This design was run with a modified .lib file in place of the original IHP SG13G2 PDK's. Gate delays, capacitances and power were changed (see the excerpt below), so these are not the results of the original IHP SG13G2. The PDK's .lef, .gds and wire RC files are unchanged.

===== src/rtl/noc_funnel_pkg.sv =====
// Shared types and tag decoding for the NOC request funnel.
// Tag values select how many payload beats follow the header beat.
package noc_funnel_pkg;

  localparam logic [31:0] TAG_SAY  = 32'd1;
  localparam logic [31:0] TAG_SAY2 = 32'd2;

  typedef struct packed {
    logic [15:0] length;
    logic [15:0] tag;
  } funnel_hdr_t;

  typedef enum logic [1:0] {
    ST_IDLE = 2'd0,
    ST_HDR  = 2'd1,
    ST_PAY  = 2'd2
  } funnel_state_t;

  // Unknown tags still carry the full three-word data field.
  function automatic logic [1:0] payload_beats(input logic [31:0] tag);
    return (tag == TAG_SAY) ? 2'd2 : 2'd3;
  endfunction

  function automatic logic tag_known(input logic [31:0] tag);
    return (tag == TAG_SAY) || (tag == TAG_SAY2);
  endfunction

endpackage


===== src/rtl/noc_request_funnel.sv =====
// Serialises 128-bit echo requests into a header beat plus N payload beats
// on a 32-bit NOC link using enq__ENA/enq__RDY handshakes on both sides.
module noc_request_funnel
  import noc_funnel_pkg::*;
#(
  parameter int MSG_WIDTH  = 128,
  parameter int BEAT_WIDTH = 32
) (
  input  logic                  CLK,
  input  logic                  nRST,
  input  logic                  in_enq__ENA,
  input  logic [MSG_WIDTH-1:0]  in_enq_v,
  output logic                  in_enq__RDY,
  output logic                  out_enq__ENA,
  output logic [BEAT_WIDTH-1:0] out_enq_v,
  input  logic                  out_enq__RDY,
  output logic [15:0]           msg_count,
  output logic                  err_tag
);

  // Handshake: a transfer occurs on a rising CLK edge when ENA is high;
  // ENA is only ever raised while the receiving side's RDY is high.
  funnel_state_t               state;
  logic [1:0]                  idx;
  logic [1:0]                  len;
  logic [15:0]                 hold_tag;
  logic [2:0][BEAT_WIDTH-1:0]  hold_data;
  logic                        last;
  logic                        accept;
  funnel_hdr_t                 hdr;

  assign last         = (idx == (len - 2'd1));
  assign in_enq__RDY  = (state == ST_IDLE) ||
                        ((state == ST_PAY) && last && out_enq__RDY);
  assign accept       = in_enq__ENA && in_enq__RDY;
  assign out_enq__ENA = (state != ST_IDLE) && out_enq__RDY;

  always_comb begin
    hdr.length = {14'd0, len};
    hdr.tag    = hold_tag;
    out_enq_v  = '0;
    case (state)
      ST_HDR:  out_enq_v = hdr;
      ST_PAY:  out_enq_v = hold_data[idx];
      default: out_enq_v = '0;
    endcase
  end

  always_ff @(posedge CLK or negedge nRST) begin
    if (!nRST) begin
      state     <= ST_IDLE;
      idx       <= 2'd0;
      len       <= 2'd0;
      hold_tag  <= '0;
      hold_data <= '0;
      msg_count <= 16'd0;
      err_tag   <= 1'b0;
    end else begin
      // An accept in PAY only happens on the last beat, so it overrides the
      // normal PAY -> IDLE step and gives back-to-back messages.
      if (accept) begin
        hold_tag  <= in_enq_v[15:0];
        hold_data <= in_enq_v[MSG_WIDTH-1:BEAT_WIDTH];
        len       <= payload_beats(in_enq_v[31:0]);
        idx       <= 2'd0;
        state     <= ST_HDR;
        if (!tag_known(in_enq_v[31:0])) err_tag <= 1'b1;
      end else begin
        case (state)
          ST_HDR: if (out_enq__RDY) begin
            state <= ST_PAY;
            idx   <= 2'd0;
          end
          ST_PAY: if (out_enq__RDY) begin
            if (last) state <= ST_IDLE;
            else      idx   <= idx + 2'd1;
          end
          default: ;
        endcase
      end
      if (out_enq__ENA && (state == ST_PAY) && last)
        msg_count <= msg_count + 16'd1;
    end
  end

endmodule


===== config.mk =====
export PLATFORM = ihp-sg13g2
export DESIGN_NAME = noc_request_funnel
export DESIGN_NICKNAME = d
export VERILOG_FILES = /design/src/rtl/noc_funnel_pkg.sv /design/src/rtl/noc_request_funnel.sv
export SDC_FILE = /design/constraint.sdc
export NUM_CORES = 1
export LEC_CHECK = 0
export BUFFER_PORTS_ARGS = -buffer_cell sg13g2_buf_4
export CAP_MARGIN = 20
export CORE_AREA = 30 30 173 176
export DETAILED_ROUTE_END_ITERATION = 10
export DIE_AREA = 0 0 203 206
export LIB_FILES = /design/modified/sg13g2_stdcell_typ_1p20V_25C.lib
export PLACE_DENSITY = 0.87
export SLEW_MARGIN = 10
export SYNTH_ARGS = -nofsm -noshare
export SYNTH_HDL_FRONTEND = slang
export SYNTH_SLANG_ARGS = --single-unit

===== constraint.sdc =====
create_clock -name CLK -period 2.3 [get_ports CLK]
set_input_delay 0.115 -clock CLK [delete_from_list [all_inputs] [get_ports CLK]]
set_output_delay 0.115 -clock CLK [all_outputs]
set_load 0.05 [all_outputs]

===== ihp-sg13g2_excerpts/config.mk =====
# From ihp-sg13g2/config.mk (excerpt)
# A value set with ?= is a default, which the design's own settings replace.
export DONT_USE_CELLS += \
sg13g2_lgcp_1 \
sg13g2_sighold \
sg13g2_slgcp_1 \
sg13g2_dfrbp_2
export CORE_MARGIN ?= 17.5
export PLACE_DENSITY ?= 0.65
export MIN_ROUTING_LAYER    ?= Metal2
export MAX_ROUTING_LAYER    ?= Metal5

===== ihp-sg13g2_excerpts/tech.lef =====
# From ihp-sg13g2/lef/sg13g2_tech.lef (excerpt)
LAYER Metal2
  TYPE ROUTING ;
  DIRECTION VERTICAL ;
  PITCH 0.48 ;
  WIDTH 0.20 ;
END Metal2
LAYER Metal3
  TYPE ROUTING ;
  DIRECTION HORIZONTAL ;
  PITCH 0.42 ;
  WIDTH 0.20 ;
END Metal3
LAYER Metal4
  TYPE ROUTING ;
  DIRECTION VERTICAL ;
  PITCH 0.48 ;
  WIDTH 0.20 ;
END Metal4
LAYER Metal5
  TYPE ROUTING ;
  DIRECTION HORIZONTAL ;
  PITCH 0.42 ;
  WIDTH 0.20 ;
END Metal5
# From ihp-sg13g2/lef/sg13g2_stdcell.lef (excerpt)
SITE CoreSite
  CLASS CORE ;
  SIZE 0.48 BY 3.78 ;
END CoreSite

===== ihp-sg13g2_excerpts/setRC.tcl =====
# From ihp-sg13g2/setRC.tcl (excerpt)
# kohm/um and pF/um, for estimates until the routed wires are extracted.
set_layer_rc -layer Metal2 -resistance 2.53519E-03 -capacitance 1.69121E-04
set_layer_rc -layer Metal3 -resistance 1.54329E-03 -capacitance 1.82832E-04
set_layer_rc -layer Metal4 -resistance 6.31424E-04 -capacitance 1.66454E-04
set_layer_rc -layer Metal5 -resistance 6.84051E-04 -capacitance 8.57431E-05
set_wire_rc -signal -resistance 2.07259E-03 -capacitance 1.73072E-04
set_wire_rc -clock -resistance 2.48603E-03 -capacitance 1.44812E-04

===== ihp-sg13g2_excerpts/modified/cells.lib =====
/* modified .lib: these are not the original PDK's values */
/* An excerpt, not the whole library; the values are the modified ones that the flow read. Cells:
   for some kinds of gate, the type with the most total area after synthesis of run 1. It also
   covers part of the worst setup path after layout of run 1. Delay tables are given for some arcs
   of that path, cut to the rows and columns near its slews and loads. Where several tables fit an
   arc's edges, the slowest sets its delay; tables that set no delay on this path are left out. The
   other tables are samples, cut to their first index points. Other cells, attributes and tables are
   omitted. */
/* /design/modified/sg13g2_stdcell_typ_1p20V_25C.lib (modified) */
library (sg13g2_stdcell_typ_1p20V_25C) {
  delay_model : table_lookup;
  capacitive_load_unit (1,pf);
  leakage_power_unit : "1pW";
  time_unit : "1ns";
  voltage_unit : "1V";
  nom_voltage : 1.2;
  power_lut_template (POWER_7x7ds1) {
    variable_1 : input_transition_time;
    variable_2 : total_output_net_capacitance;
  }
  lu_table_template (TIMING_DELAY_7x7ds1) {
    variable_1 : input_net_transition;
    variable_2 : total_output_net_capacitance;
  }
  power_lut_template (passive_POWER_7x1ds1) {
    variable_1 : input_transition_time;
  }
  cell (sg13g2_a22oi_1) {
    area : 10.8486;
    cell_leakage_power : 72.2098;
    pin (Y) {
      direction : "output";
      function : "!((A1*A2)+(B1*B2))";
      timing () {
        related_pin : "A1";
        timing_sense : negative_unate;
        timing_type : combinational;
        cell_rise (TIMING_DELAY_7x7ds1) {
          index_1 ("0.0186, 0.0966");
          index_2 ("0.001, 0.0234");
          values ( \
            "0.0448825, 0.154006", \
            "0.0680832, 0.18165" \
          );
        }
      }
      internal_power () {
        related_pin : "B2";
        rise_power (POWER_7x7ds1) {
          index_1 ("0.0186, 0.0966, 0.174");
          index_2 ("0.001, 0.0234, 0.039");
          values ( \
            "0.00276063, 0.00302131, 0.00300873", \
            "0.00247813, 0.00278008, 0.00284454", \
            "0.00253404, 0.00275938, 0.00275027" \
          );
        }
      }
    }
    pin (A1) {
      direction : "input";
      capacitance : 0.00226564;
    }
    pin (A2) {
      direction : "input";
      capacitance : 0.00225985;
    }
    pin (B1) {
      direction : "input";
      capacitance : 0.00221765;
    }
    pin (B2) {
      direction : "input";
      capacitance : 0.00220123;
    }
  }
  cell (sg13g2_and4_1) {
    area : 14.5152;
    cell_leakage_power : 165.581;
    pin (X) {
      direction : "output";
      function : "(A*B*C*D)";
      timing () {
        related_pin : "A";
        timing_sense : positive_unate;
        timing_type : combinational;
        cell_rise (TIMING_DELAY_7x7ds1) {
          index_1 ("0.0186, 0.0966, 0.174");
          index_2 ("0.001, 0.0234, 0.039");
          values ( \
            "0.134264, 0.232047, 0.285817", \
            "0.169755, 0.268347, 0.322022", \
            "0.198741, 0.298416, 0.352448" \
          );
        }
      }
    }
    pin (A) {
      direction : "input";
      capacitance : 0.00182472;
    }
    pin (B) {
      direction : "input";
      capacitance : 0.00192176;
    }
    pin (C) {
      direction : "input";
      capacitance : 0.00191822;
    }
    pin (D) {
      direction : "input";
      capacitance : 0.00192435;
    }
  }
  cell (sg13g2_buf_1) {
    area : 7.2576;
    pin (X) {
      direction : "output";
      function : "A";
      timing () {
        related_pin : "A";
        timing_sense : positive_unate;
        timing_type : combinational;
        cell_rise (TIMING_DELAY_7x7ds1) {
          index_1 ("0.0186, 0.0966, 0.174, 0.3294, 0.6408");
          index_2 ("0.0234, 0.039, 0.0648");
          values ( \
            "0.130306, 0.179547, 0.260825", \
            "0.168628, 0.217949, 0.2991", \
            "0.19298, 0.242208, 0.323495", \
            "0.229056, 0.27819, 0.359111", \
            "0.281379, 0.330092, 0.41091" \
          );
        }
      }
    }
    pin (A) {
      direction : "input";
      capacitance : 0.00215022;
    }
  }
  cell (sg13g2_buf_4) {
    area : 14.5152;
    pin (X) {
      direction : "output";
      function : "A";
      timing () {
        related_pin : "A";
        timing_sense : positive_unate;
        timing_type : combinational;
        cell_rise (TIMING_DELAY_7x7ds1) {
          index_1 ("0.0186, 0.0966, 0.174");
          index_2 ("0.001, 0.0936");
          values ( \
            "0.0800749, 0.165513", \
            "0.127195, 0.21397", \
            "0.160538, 0.250107" \
          );
        }
      }
    }
    pin (A) {
      direction : "input";
      capacitance : 0.00351704;
    }
  }
  cell (sg13g2_buf_8) {
    area : 23.5872;
    cell_leakage_power : 374.053;
    pin (X) {
      direction : "output";
      function : "A";
    }
    pin (A) {
      direction : "input";
      capacitance : 0.00813749;
    }
  }
  cell (sg13g2_dfrbpq_1) {
    area : 48.9888;
    cell_leakage_power : 270.573;
    pin (Q) {
      direction : "output";
      function : "IQ";
      timing () {
        related_pin : "CLK";
        timing_sense : non_unate;
        timing_type : rising_edge;
        cell_rise (TIMING_DELAY_7x7ds1) {
          index_1 ("0.0186, 0.0966");
          index_2 ("0.001, 0.0234");
          values ( \
            "0.128176, 0.181676", \
            "0.158984, 0.212956" \
          );
        }
      }
    }
    pin (CLK) {
      direction : "input";
      capacitance : 0.00285277;
      internal_power () {
        rise_power (passive_POWER_7x1ds1) {
          index_1 ("0.0186, 0.0966");
          values ( \
            "0.0122619, 0.0118332" \
          );
        }
      }
    }
    pin (D) {
      direction : "input";
      capacitance : 0.00146221;
    }
    pin (RESET_B) {
      direction : "input";
      capacitance : 0.00523926;
    }
    ff (IQ,IQN) {
      clear : "RESET_B'";
      clocked_on : "CLK";
      next_state : "D";
    }
  }
  cell (sg13g2_inv_1) {
    area : 5.4432;
    cell_leakage_power : 68.6735;
    pin (Y) {
      direction : "output";
      function : "!(A)";
      timing () {
        related_pin : "A";
        timing_sense : negative_unate;
        timing_type : combinational;
        cell_fall (TIMING_DELAY_7x7ds1) {
          index_1 ("0.0966, 0.174");
          index_2 ("0.001, 0.0234");
          values ( \
            "0.0242074, 0.0718885", \
            "0.0307481, 0.092656" \
          );
        }
      }
    }
    pin (A) {
      direction : "input";
      capacitance : 0.00255203;
    }
  }
  cell (sg13g2_mux2_1) {
    area : 18.144;
    cell_leakage_power : 145.34;
    pin (X) {
      direction : "output";
      function : "(!S*A0)+(S*A1)";
      timing () {
        related_pin : "A0";
        timing_sense : positive_unate;
        timing_type : combinational;
        cell_rise (TIMING_DELAY_7x7ds1) {
          index_1 ("0.0186, 0.0966");
          index_2 ("0.001, 0.0234, 0.039");
          values ( \
            "0.0824283, 0.156109, 0.202423", \
            "0.119481, 0.193509, 0.239924" \
          );
        }
      }
      internal_power () {
        related_pin : "S";
        rise_power (POWER_7x7ds1) {
          index_1 ("0.0186, 0.0966, 0.174");
          index_2 ("0.001, 0.0234");
          values ( \
            "0.0127075, 0.0132403", \
            "0.0125796, 0.0130854", \
            "0.0125359, 0.0129426" \
          );
        }
      }
    }
    pin (A0) {
      direction : "input";
      capacitance : 0.00241908;
    }
    pin (A1) {
      direction : "input";
      capacitance : 0.00250961;
    }
    pin (S) {
      direction : "input";
      capacitance : 0.00439377;
    }
  }
  cell (sg13g2_nand2_1) {
    area : 7.2576;
    cell_leakage_power : 45.4975;
    pin (Y) {
      direction : "output";
      function : "!(A*B)";
      timing () {
        related_pin : "B";
        timing_sense : negative_unate;
        timing_type : combinational;
        cell_fall (TIMING_DELAY_7x7ds1) {
          index_1 ("0.174, 0.3294");
          index_2 ("0.001, 0.0234");
          values ( \
            "0.0658344, 0.17476", \
            "0.0821765, 0.220352" \
          );
        }
      }
    }
    pin (A) {
      direction : "input";
      capacitance : 0.00305909;
    }
    pin (B) {
      direction : "input";
      capacitance : 0.00315681;
    }
  }
  cell (sg13g2_nor2_1) {
    area : 7.2576;
    pin (Y) {
      direction : "output";
      function : "!(A+B)";
      timing () {
        related_pin : "B";
        timing_sense : negative_unate;
        timing_type : combinational;
        cell_rise (TIMING_DELAY_7x7ds1) {
          index_1 ("0.0186, 0.0966");
          index_2 ("0.0234, 0.039, 0.0648, 0.108");
          values ( \
            "0.11584, 0.178004, 0.280266, 0.451562", \
            "0.1402, 0.202433, 0.305089, 0.476673" \
          );
        }
      }
    }
    pin (A) {
      direction : "input";
      capacitance : 0.00279743;
    }
    pin (B) {
      direction : "input";
      capacitance : 0.00268554;
    }
  }
  cell (sg13g2_nor4_1) {
    area : 10.8864;
    cell_leakage_power : 55.8666;
    pin (Y) {
      direction : "output";
      function : "!(A+B+C+D)";
    }
    pin (A) {
      direction : "input";
      capacitance : 0.00274781;
    }
    pin (B) {
      direction : "input";
      capacitance : 0.00276276;
    }
    pin (C) {
      direction : "input";
      capacitance : 0.00273454;
    }
    pin (D) {
      direction : "input";
      capacitance : 0.00260598;
    }
  }
  cell (sg13g2_o21ai_1) {
    area : 9.072;
    cell_leakage_power : 97.5128;
    pin (Y) {
      direction : "output";
      function : "!((A1+A2)*B1)";
      timing () {
        related_pin : "B1";
        timing_sense : negative_unate;
        timing_type : combinational;
        when : "(!A1 * A2)";
        cell_rise (TIMING_DELAY_7x7ds1) {
          index_1 ("0.0186, 0.0966, 0.174");
          index_2 ("0.001, 0.0234");
          values ( \
            "0.0220175, 0.0872449", \
            "0.0419933, 0.123695", \
            "0.0525103, 0.154098" \
          );
        }
      }
    }
    pin (A1) {
      direction : "input";
      capacitance : 0.00313554;
    }
    pin (A2) {
      direction : "input";
      capacitance : 0.00310676;
    }
    pin (B1) {
      direction : "input";
      capacitance : 0.00298496;
    }
  }
  cell (sg13g2_or4_1) {
    area : 14.5152;
    cell_leakage_power : 65.7778;
    pin (X) {
      direction : "output";
      function : "(A+B+C+D)";
      timing () {
        related_pin : "A";
        timing_sense : positive_unate;
        timing_type : combinational;
        cell_rise (TIMING_DELAY_7x7ds1) {
          index_1 ("0.0186, 0.0966, 0.174");
          index_2 ("0.001, 0.0234, 0.039");
          values ( \
            "0.077007, 0.156398, 0.206769", \
            "0.126118, 0.205335, 0.255723", \
            "0.160055, 0.240679, 0.290884" \
          );
        }
      }
    }
    pin (A) {
      direction : "input";
      capacitance : 0.002769;
    }
    pin (B) {
      direction : "input";
      capacitance : 0.00267195;
    }
    pin (C) {
      direction : "input";
      capacitance : 0.0026369;
    }
    pin (D) {
      direction : "input";
      capacitance : 0.00254905;
    }
  }
  cell (sg13g2_xor2_1) {
    area : 14.5152;
    cell_leakage_power : 118.283;
    pin (X) {
      direction : "output";
      function : "(A^B)";
      timing () {
        related_pin : "A";
        timing_sense : non_unate;
        timing_type : combinational;
        cell_rise (TIMING_DELAY_7x7ds1) {
          index_1 ("0.0186, 0.0966, 0.174");
          index_2 ("0.001, 0.0234, 0.039");
          values ( \
            "0.0428701, 0.139187, 0.205154", \
            "0.0637579, 0.16335, 0.229532", \
            "0.0765405, 0.18369, 0.250426" \
          );
        }
      }
    }
    pin (A) {
      direction : "input";
      capacitance : 0.00591763;
    }
    pin (B) {
      direction : "input";
      capacitance : 0.00528968;
    }
  }
}

# results with the modified .lib
Word level (Yosys, flattened, before mapping)
Cells that the tools add are included.
{"block": "word_totals", "ff_bits": 135, "input_bits": 132, "output_inout_bits": 51, "word_cells": 51}
{"block": "op_classes", "addsub": 3, "n_lt_le_gt_ge": 1, "n_eq_ne": 9, "mux": 14, "n_bitwise": 1, "n_reduce_logical": 14}
{"cell": "32-bit binary-select mux with 2-bit select", "n": 1}
{"cell": "32-bit one-hot mux with 2 select lines", "n": 1}
{"cell": "32-bit by 1-bit == test with 1-bit output, second input constant", "n": 1}
{"cell": "32-bit by 2-bit == test with 1-bit output, second input constant", "n": 1}
{"cell": "32-bit 2-to-1 mux", "n": 1}
{"cell": "16-bit by 1-bit adder with 16-bit output, second input constant", "n": 1}
{"cell": "2-bit 2-to-1 mux", "n": 8}
{"cell": "3-bit != test, second input constant", "n": 4}
{"cell": "2-bit one-hot mux with 2 select lines", "n": 2}
{"cell": "4-bit AND reduction", "n": 2}
{"cell": "1-bit logical AND", "n": 6}
{"cell": "2-bit by 3-bit less-than comparator with 1-bit output, second input constant", "n": 1}
{"cell": "3-bit nonzero test", "n": 1}
{"cell": "2-bit by 1-bit adder with 2-bit output, second input constant", "n": 1}
{"cell": "2-bit by 1-bit == test with 1-bit output, second input constant", "n": 1}
{"cell": "2-bit == test", "n": 1}
{"cell": "2-bit == test, second input constant", "n": 1}
{"cell": "2-bit logical NOT", "n": 1}
{"cell": "1-bit logical OR", "n": 2}
{"cell": "2-bit AND reduction", "n": 1}
{"cell": "2-bit nonzero test", "n": 1}
{"cell": "2-bit by 1-bit subtractor with 2-bit output, second input constant", "n": 1}
{"cell": "1-bit 2-to-1 mux", "n": 1}
{"cell": "1-bit NOT", "n": 1}

Depth between registers and ports, before layout
Gate-level depths: netlist of run 1.
{"block": "depth", "ltp_word": 8, "ltp_mapped": 9}

Worst setup path before layout of run 1
No wires, ideal clock.
{"block": "synth_path", "path_type": "register to register", "startpoint": "register idx[1]", "endpoint": "register hold_data[60] in the netlist's numbering", "t_arrival_ns": 1.075, "required_time_ns": 2.200, "setup_slack_ns": 1.124, "stages_incl_launch_ff": 9, "path_buffers": 4, "synth_period_minus_slack_ns": 1.176, "path_cell_list": "dfrbpq_1 xnor2_1 mux2_1 buf_8 a21oi_2 buf_16 buf_16 buf_16 mux2_1"}
{"block": "synth_via", "elab_chain_len": 5}
{"item": "start: declaration", "line_no": "noc_request_funnel.sv:24", "text": "logic [1:0] idx;"}
{"item": "start signal: assignment", "line_no": "noc_request_funnel.sv:76", "text": "else idx <= idx + 2'd1;"}
{"item": "2-bit == test", "line_no": "noc_request_funnel.sv:32", "text": "assign last = (idx == (len - 2'd1));"}
{"item": "1-bit logical AND (2 in series)", "line_no": "noc_request_funnel.sv:34", "text": "((state == ST_PAY) && last && out_enq__RDY);"}
{"item": "1-bit logical OR", "line_no": "noc_request_funnel.sv:33", "text": "assign in_enq__RDY = (state == ST_IDLE) ||"}
{"item": "1-bit logical AND", "line_no": "noc_request_funnel.sv:35", "text": "assign accept = in_enq__ENA && in_enq__RDY;"}
{"item": "end signal: assignment", "line_no": "noc_request_funnel.sv:63", "text": "hold_data <= in_enq_v[MSG_WIDTH-1:BEAT_WIDTH];"}
{"item": "end: declaration", "line_no": "noc_request_funnel.sv:27", "text": "logic [2:0][BEAT_WIDTH-1:0] hold_data;"}
No other way between the ends.
A chain may end at the register's enable or synchronous reset.

Worst setup path after layout of run 1
{"block": "layout_path", "startpoint": "register state[0]", "endpoint": "output port out_enq_v[9]"}
{"block": "layout_via", "elab_chain_len": 2}
{"item": "start: declaration", "line_no": "noc_request_funnel.sv:23", "text": "funnel_state_t state;"}
{"item": "start signal: assignment", "line_no": "noc_request_funnel.sv:51", "text": "state <= ST_IDLE;"}
{"item": "start signal: assignment", "line_no": "noc_request_funnel.sv:66", "text": "state <= ST_HDR;"}
{"item": "start signal: assignment", "line_no": "noc_request_funnel.sv:71", "text": "state <= ST_PAY;"}
{"item": "2-bit == test / 2-bit by 1-bit == test with 1-bit output (equally long branches)", "line_no": "noc_request_funnel.sv:42", "text": "case (state)"}
{"item": "32-bit one-hot mux with 2 select lines *", "line_no": "noc_request_funnel.sv:42"}
{"item": "end: declaration", "line_no": "noc_request_funnel.sv:15", "text": "output logic [BEAT_WIDTH-1:0] out_enq_v,"}
Every way passes the cells marked *; elsewhere a longest branch is shown, timed or not.

Cells and area after synthesis of run 1, for the excerpt's cell types
{"cell": "dfrbpq_1", "n": 135, "area_um2": 6613.5}
{"cell": "mux2_1", "n": 146, "area_um2": 2649.0}
{"cell": "a22oi_1", "n": 33, "area_um2": 358.0}
{"cell": "buf_8", "n": 11, "area_um2": 259.5}
{"cell": "o21ai_1", "n": 25, "area_um2": 226.8}
{"cell": "nand2_1", "n": 25, "area_um2": 181.4}
{"cell": "xor2_1", "n": 12, "area_um2": 174.2}
{"cell": "nor4_1", "n": 15, "area_um2": 163.3}
{"cell": "nor2_1", "n": 20, "area_um2": 145.2}
{"cell": "buf_1", "n": 18, "area_um2": 130.6}
{"cell": "inv_1", "n": 11, "area_um2": 59.9}
{"cell": "and4_1", "n": 1, "area_um2": 14.5}
{"cell": "buf_4", "n": 1, "area_um2": 14.5}
{"cell": "or4_1", "n": 1, "area_um2": 14.5}
{"cell": "other types (15)", "n": 48, "area_um2": 645.9}
{"cell": "total", "n": 502, "area_um2": 11650.8}

Cell delays on the worst setup path of the routed design of run 1
Loads are pin plus wire capacitance. Wire resistance can move a delay away from a plain table lookup.
{"block": "layout_path_start", "path_type": "register to output", "launch_clk_at_ns": 0.4115}
{"cell": "dfrbpq_1", "pins": "CLK->Q", "edges": "rise->rise", "wire_delay_in_ns": 0.0000, "input_transition_ns": 0.0290, "load_pF": 0.0162, "cell_delay_ns": 0.1685, "t_out_ns": 0.5801}
{"cell": "buf_1", "pins": "A->X", "edges": "rise->rise", "wire_delay_in_ns": 0.0002, "input_transition_ns": 0.0606, "load_pF": 0.0310, "cell_delay_ns": 0.1746, "t_out_ns": 0.7548}
{"cell": "inv_1", "pins": "A->Y", "edges": "rise->fall", "wire_delay_in_ns": 0.0005, "input_transition_ns": 0.1493, "load_pF": 0.0171, "cell_delay_ns": 0.0698, "t_out_ns": 0.8251}
{"cell": "nor2_1", "pins": "B->Y", "edges": "fall->rise", "wire_delay_in_ns": 0.0001, "input_transition_ns": 0.0539, "load_pF": 0.0411, "cell_delay_ns": 0.1968, "t_out_ns": 1.0221}
{"cell": "buf_1", "pins": "A->X", "edges": "rise->rise", "wire_delay_in_ns": 0.0010, "input_transition_ns": 0.2400, "load_pF": 0.0256, "cell_delay_ns": 0.2151, "t_out_ns": 1.2382}
{"cell": "buf_1", "pins": "A->X", "edges": "rise->rise", "wire_delay_in_ns": 0.0004, "input_transition_ns": 0.1263, "load_pF": 0.0486, "cell_delay_ns": 0.2568, "t_out_ns": 1.4955}
{"cell": "nand2_1", "pins": "B->Y", "edges": "rise->fall", "wire_delay_in_ns": 0.0011, "input_transition_ns": 0.2289, "load_pF": 0.0085, "cell_delay_ns": 0.1113, "t_out_ns": 1.6079}
{"cell": "o21ai_1", "pins": "B1->Y", "edges": "fall->rise", "wire_delay_in_ns": 0.0001, "input_transition_ns": 0.0731, "load_pF": 0.0066, "cell_delay_ns": 0.0553, "t_out_ns": 1.6633}
{"cell": "buf_4", "pins": "A->X", "edges": "rise->rise", "wire_delay_in_ns": 0.0001, "input_transition_ns": 0.0922, "load_pF": 0.0592, "cell_delay_ns": 0.1776, "t_out_ns": 1.8410}
{"block": "layout_path_end", "t_arrival_ns": 1.8432, "required_time_ns": 2.1850, "setup_slack_ns": 0.3418}

# results with the modified .lib
==> flow_summary_export.csv, run 1 <==
group,metric,value,unit
route,wire_per_inst,37.1,um
final_layout,area_delta_synth_final,51.0,%
sta,tns,0,ps
route,vias,5575,
worst_setup_path,start_kind,"register",
synth,yosysTopAreaCell,"dfrbpq_1",
final_layout,diodes,0,
hold_path,worstHoldStart,"in_enq__ENA",
clock_network,root_buffer,"buf_8",
sta,fin_skew,11.3,ps
global_routing,grt_pass1_wl,48000,um
sta,drv_fanout,1,
sta,rsz0062_at_grt,"false",
synth,syn_area,0.0117,mm^2
worst_setup_path,crit_required,2180,ps
global_routing,antenna_found_initial,0,
global_routing,grt_max_degree,17,
worst_setup_path,r2r-start,"idx[1]",
die,tap_cells,0,
pwr,p_leak,231,nW
worst_setup_path,crit_arrival,1840,ps
worst_setup_path,critPathMaxFanout,8,
worst_setup_path,ff2ff_setup_slack,610,ps
clock_network,numClockSinks,135,
die,io_pins,183,
final_layout,fin_area,0.0176,mm^2
die,die_area,0.0418,mm^2
worst_setup_path,worstSetupEndpointType,"primary output",
run,cap_violations,0,
clock_network,h-tree-depth,5,
die,start_util,56.9,%
die,die_h,206,um
hold_path,holdPathEnd,"len[0]",
sta,worstMarginPinSlew,317,ps
synth,yosys_register_bits,135,
die,coreArea,0.0205,mm^2
clock_network,numCtsBuffers,49,
route,routed_wl,32800,um
synth,avgSynthCellArea,23.2,um^2
worst_setup_path,r2r-end,"hold_data[47]",
sta,whs,51.3,ps
final_layout,fin_nets,1011,
die,die_x,203,um
placed_design,placed_cell_area,0.0142,mm^2
placed_design,portBuffers,182,
route,antenna_left,0,
clock_network,clk-insertion-delay-late,420,ps
route,drc,0,
sta,fin_crit,1960,ps
global_routing,first_global_vias,5860,
global_routing,grtUsageTotal,10.4,%
sta,hold_violations,0,
synth,synth_cell_types,29,
route,drtIter0Drc,430,
placed_design,place_congestion,0.562,
synth,ys_seq_area_share,56.8,%
route,dr.pass1.iters,4,
synth,synth_top_area_share,56.8,%
worst_setup_path,reg2reg_depth,7,
sta,final-max-slew-violation-count,0,
route,drt-vias-per-instance,6.31,
pwr,fin_total_pwr,12.4,mW
worst_setup_path,critPathKind,"register to primary output",
pwr,power_density,707,mW/mm^2
pwr,peakVddDrop,0.00822,V
outcome,status,"finished, violations left",
clock_network,cts_tree,"done",
sta,fin_crit_sh,85.1,%
placed_design,hpwl,22000,um
synth,syn_inst,502,
sta,setup_viol,0,
global_routing,overflow,0,
sta,max_freq,511,MHz
clock_network,cts_setup_buffers,0,
hold_path,holdCritPathClass,"primary input to register",
synth,syn-num-nets,634,
final_layout,drive_above_1_share,26.9,%
synth,netlist_top_cells_area,"dfrbpq_1 (57%), mux2_1 (23%), a22oi_1 (3.1%)",
clock_network,clk_path_buf_depth,3,
synth,yosys_warnings,1,
clock_network,clk_transition_reported_paths,30,ps
die,fp-row-count,38,
outcome,violations,"max-fanout violations",
sta,slew_headroom,87.3,%
final_layout,fin_util,85.9,%
hold_path,hold_depth,4,
## flip-flops by register name, indices dropped and copies added, names as in the netlist
name	flops
msg_count	16
state	2
len	2
hold_tag	16
err_tag	1
idx	2
hold_data	96
## logic make-up (layout without fill, tap and decap cells)
| kind of cell | after synthesis | count (layout) | share of synthesized area (%) |
|---|---|---|---|
| buf+inv | 49 | 431 | 5.86 |
| compound gates | 63 | 63 | 5.49 |
| xor+xnor | 18 | 18 | 2.24 |
| simple gates | 91 | 91 | 6.91 |
| mux | 146 | 146 | 22.7 |
| flops | 135 | 135 | 56.8 |
## layout make-up
class | instances | area (um^2)
sequential | 135 | 6610
fill | 552 | 2880
inverter | 11 | 59.9
clock inverter | 7 | 38.1
timing repair buffer | 364 | 5020
clock buffer | 49 | 1500
multi-input combinational | 318 | 4360
## worst max-delay path, cell delays in order (launching register included)
cell	delay, ps
dfrbpq_1	170
buf_1	170
inv_1	70
nor2_1	200
buf_1	220
buf_1	260
nand2_1	110
o21ai_1	60
buf_4	180
## routing by layer
| layer | wire length, um | track usage, % | share of wire (%) |
|---|---|---|---|
| Metal3 | 12500 | 14.1 | 38 |
| Metal4 | 2210 | 1.30 | 6.7 |
| Metal2 | 18100 | 28.3 | 55 |
| Metal5 | 39 | 0 | 0.12 |
## worst max path at each step
stage,start,cells past startpoint,endpoint,slack (ps)
2_1_floorplan,idx[1],8,hold_data[60],1120
3_3_place_gp,idx[1],7,hold_data[16],730
3_5_place_dp,idx[1],7,hold_data[47],660
4_1_cts,state[0],8,out_enq_v[13],370
5_1_grt,state[0],8,out_enq_v[14],180
6_report,state[0],8,out_enq_v[9],340
## synth_stat cells (all sizes together)
cell type,n
nand3,5
nor4,15
mux2,146
a22oi,33
a21oi,4
nor3,9
nand4,5
nand3b,2
nand2,25
nor2b,3
and4,1
or3,1
inv,11
or2,1
and3,1
or4,1
xor2,12
xnor2,6
a21o,1
nor2,20
dfrbpq,135
nand2b,2
buf,38
o21ai,25
## report_power, final
| part | switching, mW | internal [mW] |
|---|---|---|
| sequential | 0.413 | 5.11 |
| combinational | 1.87 | 2.15 |
| clock | 0.877 | 2.01 |
## through the flow
| stage | cells | setup WS, ps |
|---|---|---|
| global placement | 714 | 733 |
| global route | 884 | 178 |
| floorplan | 502 | 1120 |
| detailed placement | 714 | 663 |
| CTS | 884 | 372 |
| finish | 884 | 342 |
## cells in the final DEF (no fill, tap or decap)
cell and count:
nand3b_1 2, nor2_1 20, a21oi_1 3, nand3_1 5, a21o_1 1, nor2b_1 3, xnor2_1 6, nand2_1 25
nand4_1 5, inv_1 18, buf_4 182, xor2_1 12, or4_1 1, nor4_1 15, and3_1 1, nor3_1 9
and4_1 1, a22oi_1 33, o21ai_1 25, dlygate4sd3_1 114, or3_1 1, buf_8 34, nand2b_1 2, buf_2 5
buf_1 62, mux2_1 146, dfrbpq_1 135, a21oi_2 1, buf_16 16, or2_1 1
## timing repair
item / 4_1_cts / 5_1_grt
setup endpoints to repair: 0 / 0
hold buffers: 114 / 0
hold endpoints to repair: 118 / 0
gates resized for setup: 0 / 0
Note: power is estimated with default switching activity, not from simulation.
==> inputs of run 2 (changes only) <==
Settings changed: RECOVER_POWER from default to 50, SLEW_MARGIN 10 to default.
# results with the modified .lib
==> run 2 against run 1 <==
Net effect:
- the flow still finishes with violations (max-fanout violations)
- first-iteration DRC count is 1.6% higher
- global-route usage is the same
- wire length grew 0.10%
- combinational power about the same
- register-to-register slack worse by 150 ps
- final area shrank 0.80%
- sequential power is essentially flat
- power fell by 0.13%
- via count up 0.36%
- sequential share of layout area grew 0.30 points
- final cell count did not move
- critical path depth unchanged
- critical path type unchanged
- largest cell class unchanged
- highest routed layer unchanged
==> flow_summary_export.csv, run 2 (same netlist as run 1, synthesis figures left out) <==
group,metric,value,unit
sta,final-max-slew-violation-count,0,
global_routing,grt_pass1_wl,48000,um
global_routing,antenna_found_initial,0,
sta,whs,104,ps
worst_setup_path,ff2ff_setup_slack,460,ps
route,antenna_left,0,
route,vias,5595,
route,wl_metal4,1880,um
sta,tns,0,ps
sta,worstMarginPinSlew,342,ps
final_layout,area_delta_synth_final,49.8,%
route,wire_per_inst,37.1,um
worst_setup_path,cp_slowest_cell,"buf_1",
clock_network,numCtsBuffers,49,
worst_setup_path,start_kind,"register",
final_layout,top_register,"hold_data",
global_routing,grt_max_degree,17,
route,route.metal3.wl,12400,um
worst_setup_path,crit_arrival,1850,ps
worst_setup_path,critPathMaxFanout,8,
placed_design,portBuffers,182,
sta,setup_viol,0,
outcome,violations,"max-fanout violations",
sta,fin_skew,11.9,ps
global_routing,overflow,0,
clock_network,h-tree-depth,5,
sta,hold_violations,0,
clock_network,post_cts_resized,0,
die,tap_cells,0,
route,routed_wl,32800,um
final_layout,fillers,568,
die,die_h,206,um
sta,slew_headroom,86.4,%
worst_setup_path,crit_required,2180,ps
worst_setup_path,slowest_delay,260,ps
clock_network,root_buffer,"buf_8",
route,dr.pass1.iters,4,
run,cap_violations,0,
global_routing,grtUsageTotal,10.4,%
worst_setup_path,crit_top_cell,"buf_1",
global_routing,first_global_vias,5860,
final_layout,largestRegisters,"hold_data (96), hold_tag (16), msg_count (16)",
sta,max_freq,509,MHz
sta,fin_crit,1960,ps
clock_network,numClockSinks,135,
route,wl_metal2,18400,um
sta,rsz0062_at_grt,"false",
placed_design,hpwl,22000,um
clock_network,clk-insertion-delay-late,420,ps
die,coreArea,0.0205,mm^2
clock_network,cts_tree,"done",
outcome,status,"finished, violations left",
die,io_pins,183,
worst_setup_path,critPathKind,"register to primary output",
route,drt-vias-per-instance,6.33,
hold_path,holdCritPathClass,"primary input to register",
clock_network,clk_path_buf_depth,3,
die,start_util,56.9,%
sta,drv_fanout,1,
placed_design,place_congestion,0.562,
die,die_x,203,um
pwr,power_density,712,mW/mm^2
route,drtIter0Drc,437,
route,routed.top_layer,"Metal5",
final_layout,layout_commonest_cell,"buf_4",
final_layout,diodes,0,
final_layout,drive_above_1_share,24.4,%
pwr,peakVddDrop,0.00866,V
final_layout,fin_nets,1011,
final_layout,largest_reg_flops,96,
worst_setup_path,worstSetupEndpointType,"primary output",
route,drc,0,
die,fp-row-count,38,
final_layout,final_cell_mix,"buf_4 (164), mux2_1 (146), dfrbpq_1 (135), dlygate4sd3_1 (114), buf_1 (83)",
pwr,p_leak,234,nW
die,die_area,0.0418,mm^2
worst_setup_path,cp_cell_sequence,"buf_1 -> inv_1 -> nor2_1 -> buf_1 -> buf_1 -> nand2_1 -> o21ai_1 -> buf_4",
clock_network,clk_transition_reported_paths,30,ps
sta,fin_crit_sh,85.4,%
run 2: cell types whose count changed in the layout (fill, tap and decap cells not counted):
cell,delta
buf_4,-18
buf_2,-3
a21oi_1,+1
buf_1,+21
a21oi_2,-1
run 2: layer usage:
metal	vias to the layer above	global-route usage, %
Metal1	2688	-
Metal4	5	1.30
Metal2	2714	28.3
Metal5	-	0
Metal3	188	14.1
run 2: timing repair:
action	4_1_cts	5_1_grt
setup buffers	0	0
hold buffers	114	0
hold endpoints to repair	118	0
run 2: where the power goes:
group | switching, mW | internal [mW] | total (mW)
sequential | 0.411 | 5.11 | 5.53
clock | 0.883 | 2.01 | 2.89
combinational | 1.87 | 2.13 | 4.00
total | 3.17 | 9.25 | 12.4
run 2: through the flow:
step	worst slack, ps	power, mW	cells	utilization [%]	area (um^2)
floorplan	1120	8.24	502	-	11700
detailed placement	663	9.31	714	69.3	14200
finish	336	12.4	884	85.2	17500
global route	178	12.9	884	85.2	17500
global placement	733	9.19	714	69.3	14200
CTS	372	12.3	884	85.9	17600
run 2: critical path: cells and delay by family (launching register included):
| kind | cells | cell delay [ps] |
|---|---|---|
| AOI/OAI and AO/OA | 1 | 50 |
| buffers and inverters | 5 | 890 |
| DFF | 1 | 170 |
| and+or+nand+nor | 2 | 310 |
run 2: final timing paths:
check,endpoint,start,cells past startpoint
worst min register to register,msg_count[14],msg_count[14],1
min in group asynchronous,hold_data[76],nRST,2
worst max register to register,hold_data[47],idx[1],7
worst max-delay path,out_enq_v[9],state[0],8
worst min-delay path,len[0],in_enq__ENA,4
max in group asynchronous,err_tag,nRST,5
run 2: final cells by class:
cell class | count | area [um^2] | share of cell area, %
clock inverters | 7 | 38.1 | 0.218
clock buffers | 49 | 1500 | 8.62
multi-input cells | 318 | 4350 | 24.9
inverters | 11 | 59.9 | 0.343
flip-flops and latches | 135 | 6610 | 37.9
repair buffers | 364 | 4890 | 28.0
==> inputs of run 3 (changes only) <==
Settings changed: CORE_AREA 30 30 173 176 to 30 30 214 217, DIE_AREA 0 0 203 206 to 0 0 244 247, PLACE_DENSITY 0.87 to default.
# results with the modified .lib
==> run 3 against run 2 <==
Net effect:
- the flow still finishes with violations (max-fanout violations)
- first-iteration DRC count down 45%
- core utilization down 34 points
- clock skew down 6.1 ps
==> flow_summary_export.csv, run 3 (same netlist as run 1, synthesis figures left out) <==
group,metric,value,unit
placed_design,place_congestion,0.573,
placed_design,dp_slack,644,ps
worst_setup_path,reg2reg_depth,7,
final_layout,layout_commonest_cell,"buf_4",
sta,fin_crit,2060,ps
pwr,peakVddDrop,0.00918,V
sta,drv_fanout,1,
route,dr.pass1.iters,4,
worst_setup_path,r2r-start,"idx[1]",
die,tap_cells,0,
die,die_h,247,um
clock_network,clk-insertion-delay-late,410,ps
final_layout,drive_above_1_share,24.6,%
pwr,power_density,702,mW/mm^2
hold_path,worstHoldStart,"in_enq_v[18]",
clock_network,clk_path_buf_depth,3,
hold_path,holdPathEnd,"err_tag",
die,start_util,34.3,%
route,antenna_left,0,
outcome,violations,"max-fanout violations",
sta,final-max-slew-violation-count,0,
final_layout,stdcell_count,886,
die,io_pins,183,
sta,whs,65.0,ps
sta,worstMarginPinSlew,287,ps
worst_setup_path,start_kind,"register",
final_layout,diodes,0,
sta,rsz0062_at_grt,"false",
global_routing,first_global_vias,5848,
route,drc,0,
pwr,fin_total_pwr,12.3,mW
final_layout,fin_nets,1013,
final_layout,top_register,"hold_data",
route,drtIter0Drc,242,
sta,tns,0,ps
global_routing,grt_pass1_wl,44700,um
global_routing,antenna_found_initial,0,
clock_network,root_buffer,"buf_8",
clock_network,numClockSinks,135,
worst_setup_path,critPathMaxFanout,8,
die,fp-row-count,49,
die,coreArea,0.0340,mm^2
route,vias,5204,
worst_setup_path,crit_required,2180,ps
global_routing,grtUsageTotal,6.68,%
clock_network,numCtsBuffers,49,
worst_setup_path,cp_slowest_cell,"buf_1",
sta,max_freq,486,MHz
worst_setup_path,r2r-end,"hold_data[87]",
clock_network,post_cts_resized,0,
placed_design,portBuffers,182,
worst_setup_path,crit_top_cell,"buf_1",
die,die_x,244,um
sta,setup_viol,0,
clock_network,clk_transition_reported_paths,30,ps
worst_setup_path,critPathKind,"register to primary output",
hold_path,holdCritPathClass,"primary input to register",
hold_path,hold_depth,5,
sta,hold_violations,0,
placed_design,hpwl,23100,um
final_layout,largestRegisters,"hold_data (96), hold_tag (16), msg_count (16)",
route,drt-vias-per-instance,5.87,
run,cap_violations,0,
die,die_area,0.0603,mm^2
route,routed_wl,30400,um
placed_design,placed_cell_area,0.0142,mm^2
sta,layout_setup_ws,244,ps
outcome,status,"finished, violations left",
route,wire_per_inst,34.3,um
sta,slew_headroom,88.6,%
clock_network,cts_tree,"done",
worst_setup_path,ff2ff_setup_slack,540,ps
final_layout,fin_area,0.0175,mm^2
clock_network,h-tree-depth,5,
final_layout,fin_util,51.5,%
sta,fin_crit_sh,89.4,%
worst_setup_path,slowest_delay,310,ps
sta,fin_skew,5.80,ps
clock_network,hold_buffers,116,
worst_setup_path,crit_arrival,1940,ps
global_routing,overflow,0,
worst_setup_path,cp_cell_sequence,"buf_1 -> buf_1 -> buf_1 -> mux2_1 -> a22oi_1 -> nor2_1 -> buf_4",
worst_setup_path,startpoint,"idx[0]",
final_layout,area_delta_synth_final,50.1,%
global_routing,grt_max_degree,17,
placed_design,placed_cells,714,
final_layout,final_cell_mix,"buf_4 (165), mux2_1 (146), dfrbpq_1 (135), dlygate4sd3_1 (116), buf_1 (81)",
pwr,p_leak,759,nW
final_layout,largest_reg_flops,96,
worst_setup_path,worstSetupEndpointType,"primary output",
clock_network,cts_setup_buffers,0,
## run 3: worst max-delay path: cells and delay by family, from the launching register on
kind / cells / cell delay [ps]
AOI/OAI and AO/OA: 1 / 70
buffers and inverters: 4 / 1010
DFF: 1 / 170
muxes: 1 / 230
and+or+nand+nor: 1 / 40
## run 3: final cells by class
type                    count  area, um^2
multi-input cells         318        4350
flip-flops and latches    135        6610
repair buffers            366        4930
fillers                  1776       16500
clock buffers              49        1500
inverters                  11        59.9
clock inverters             7        38.1
## run 3: worst max path at each step
stage / end / slack (ps)
after floorplan: hold_data[60] / 1120
after global placement: out_enq_v[25] / 660
after detailed placement: out_enq_v[25] / 640
after CTS: out_enq_v[25] / 200
after global routing: out_enq_v[29] / 70
final: out_enq_v[29] / 240
## run 3: power breakdown
group / switching [mW] / total (mW) / internal [mW]
registers: 0.349 / 5.46 / 5.11
clock network: 0.839 / 2.85 / 2.01
logic: 1.82 / 3.97 / 2.15
## run 3: layer usage
| metal | up-vias | routed length [um] | global-route usage (%) |
|---|---|---|---|
| Metal5 | - | 0 | 0 |
| Metal4 | 0 | 320 | 0.0783 |
| Metal2 | 2457 | 16600 | 16.6 |
| Metal1 | 2675 | - | - |
| Metal3 | 72 | 13500 | 10.6 |
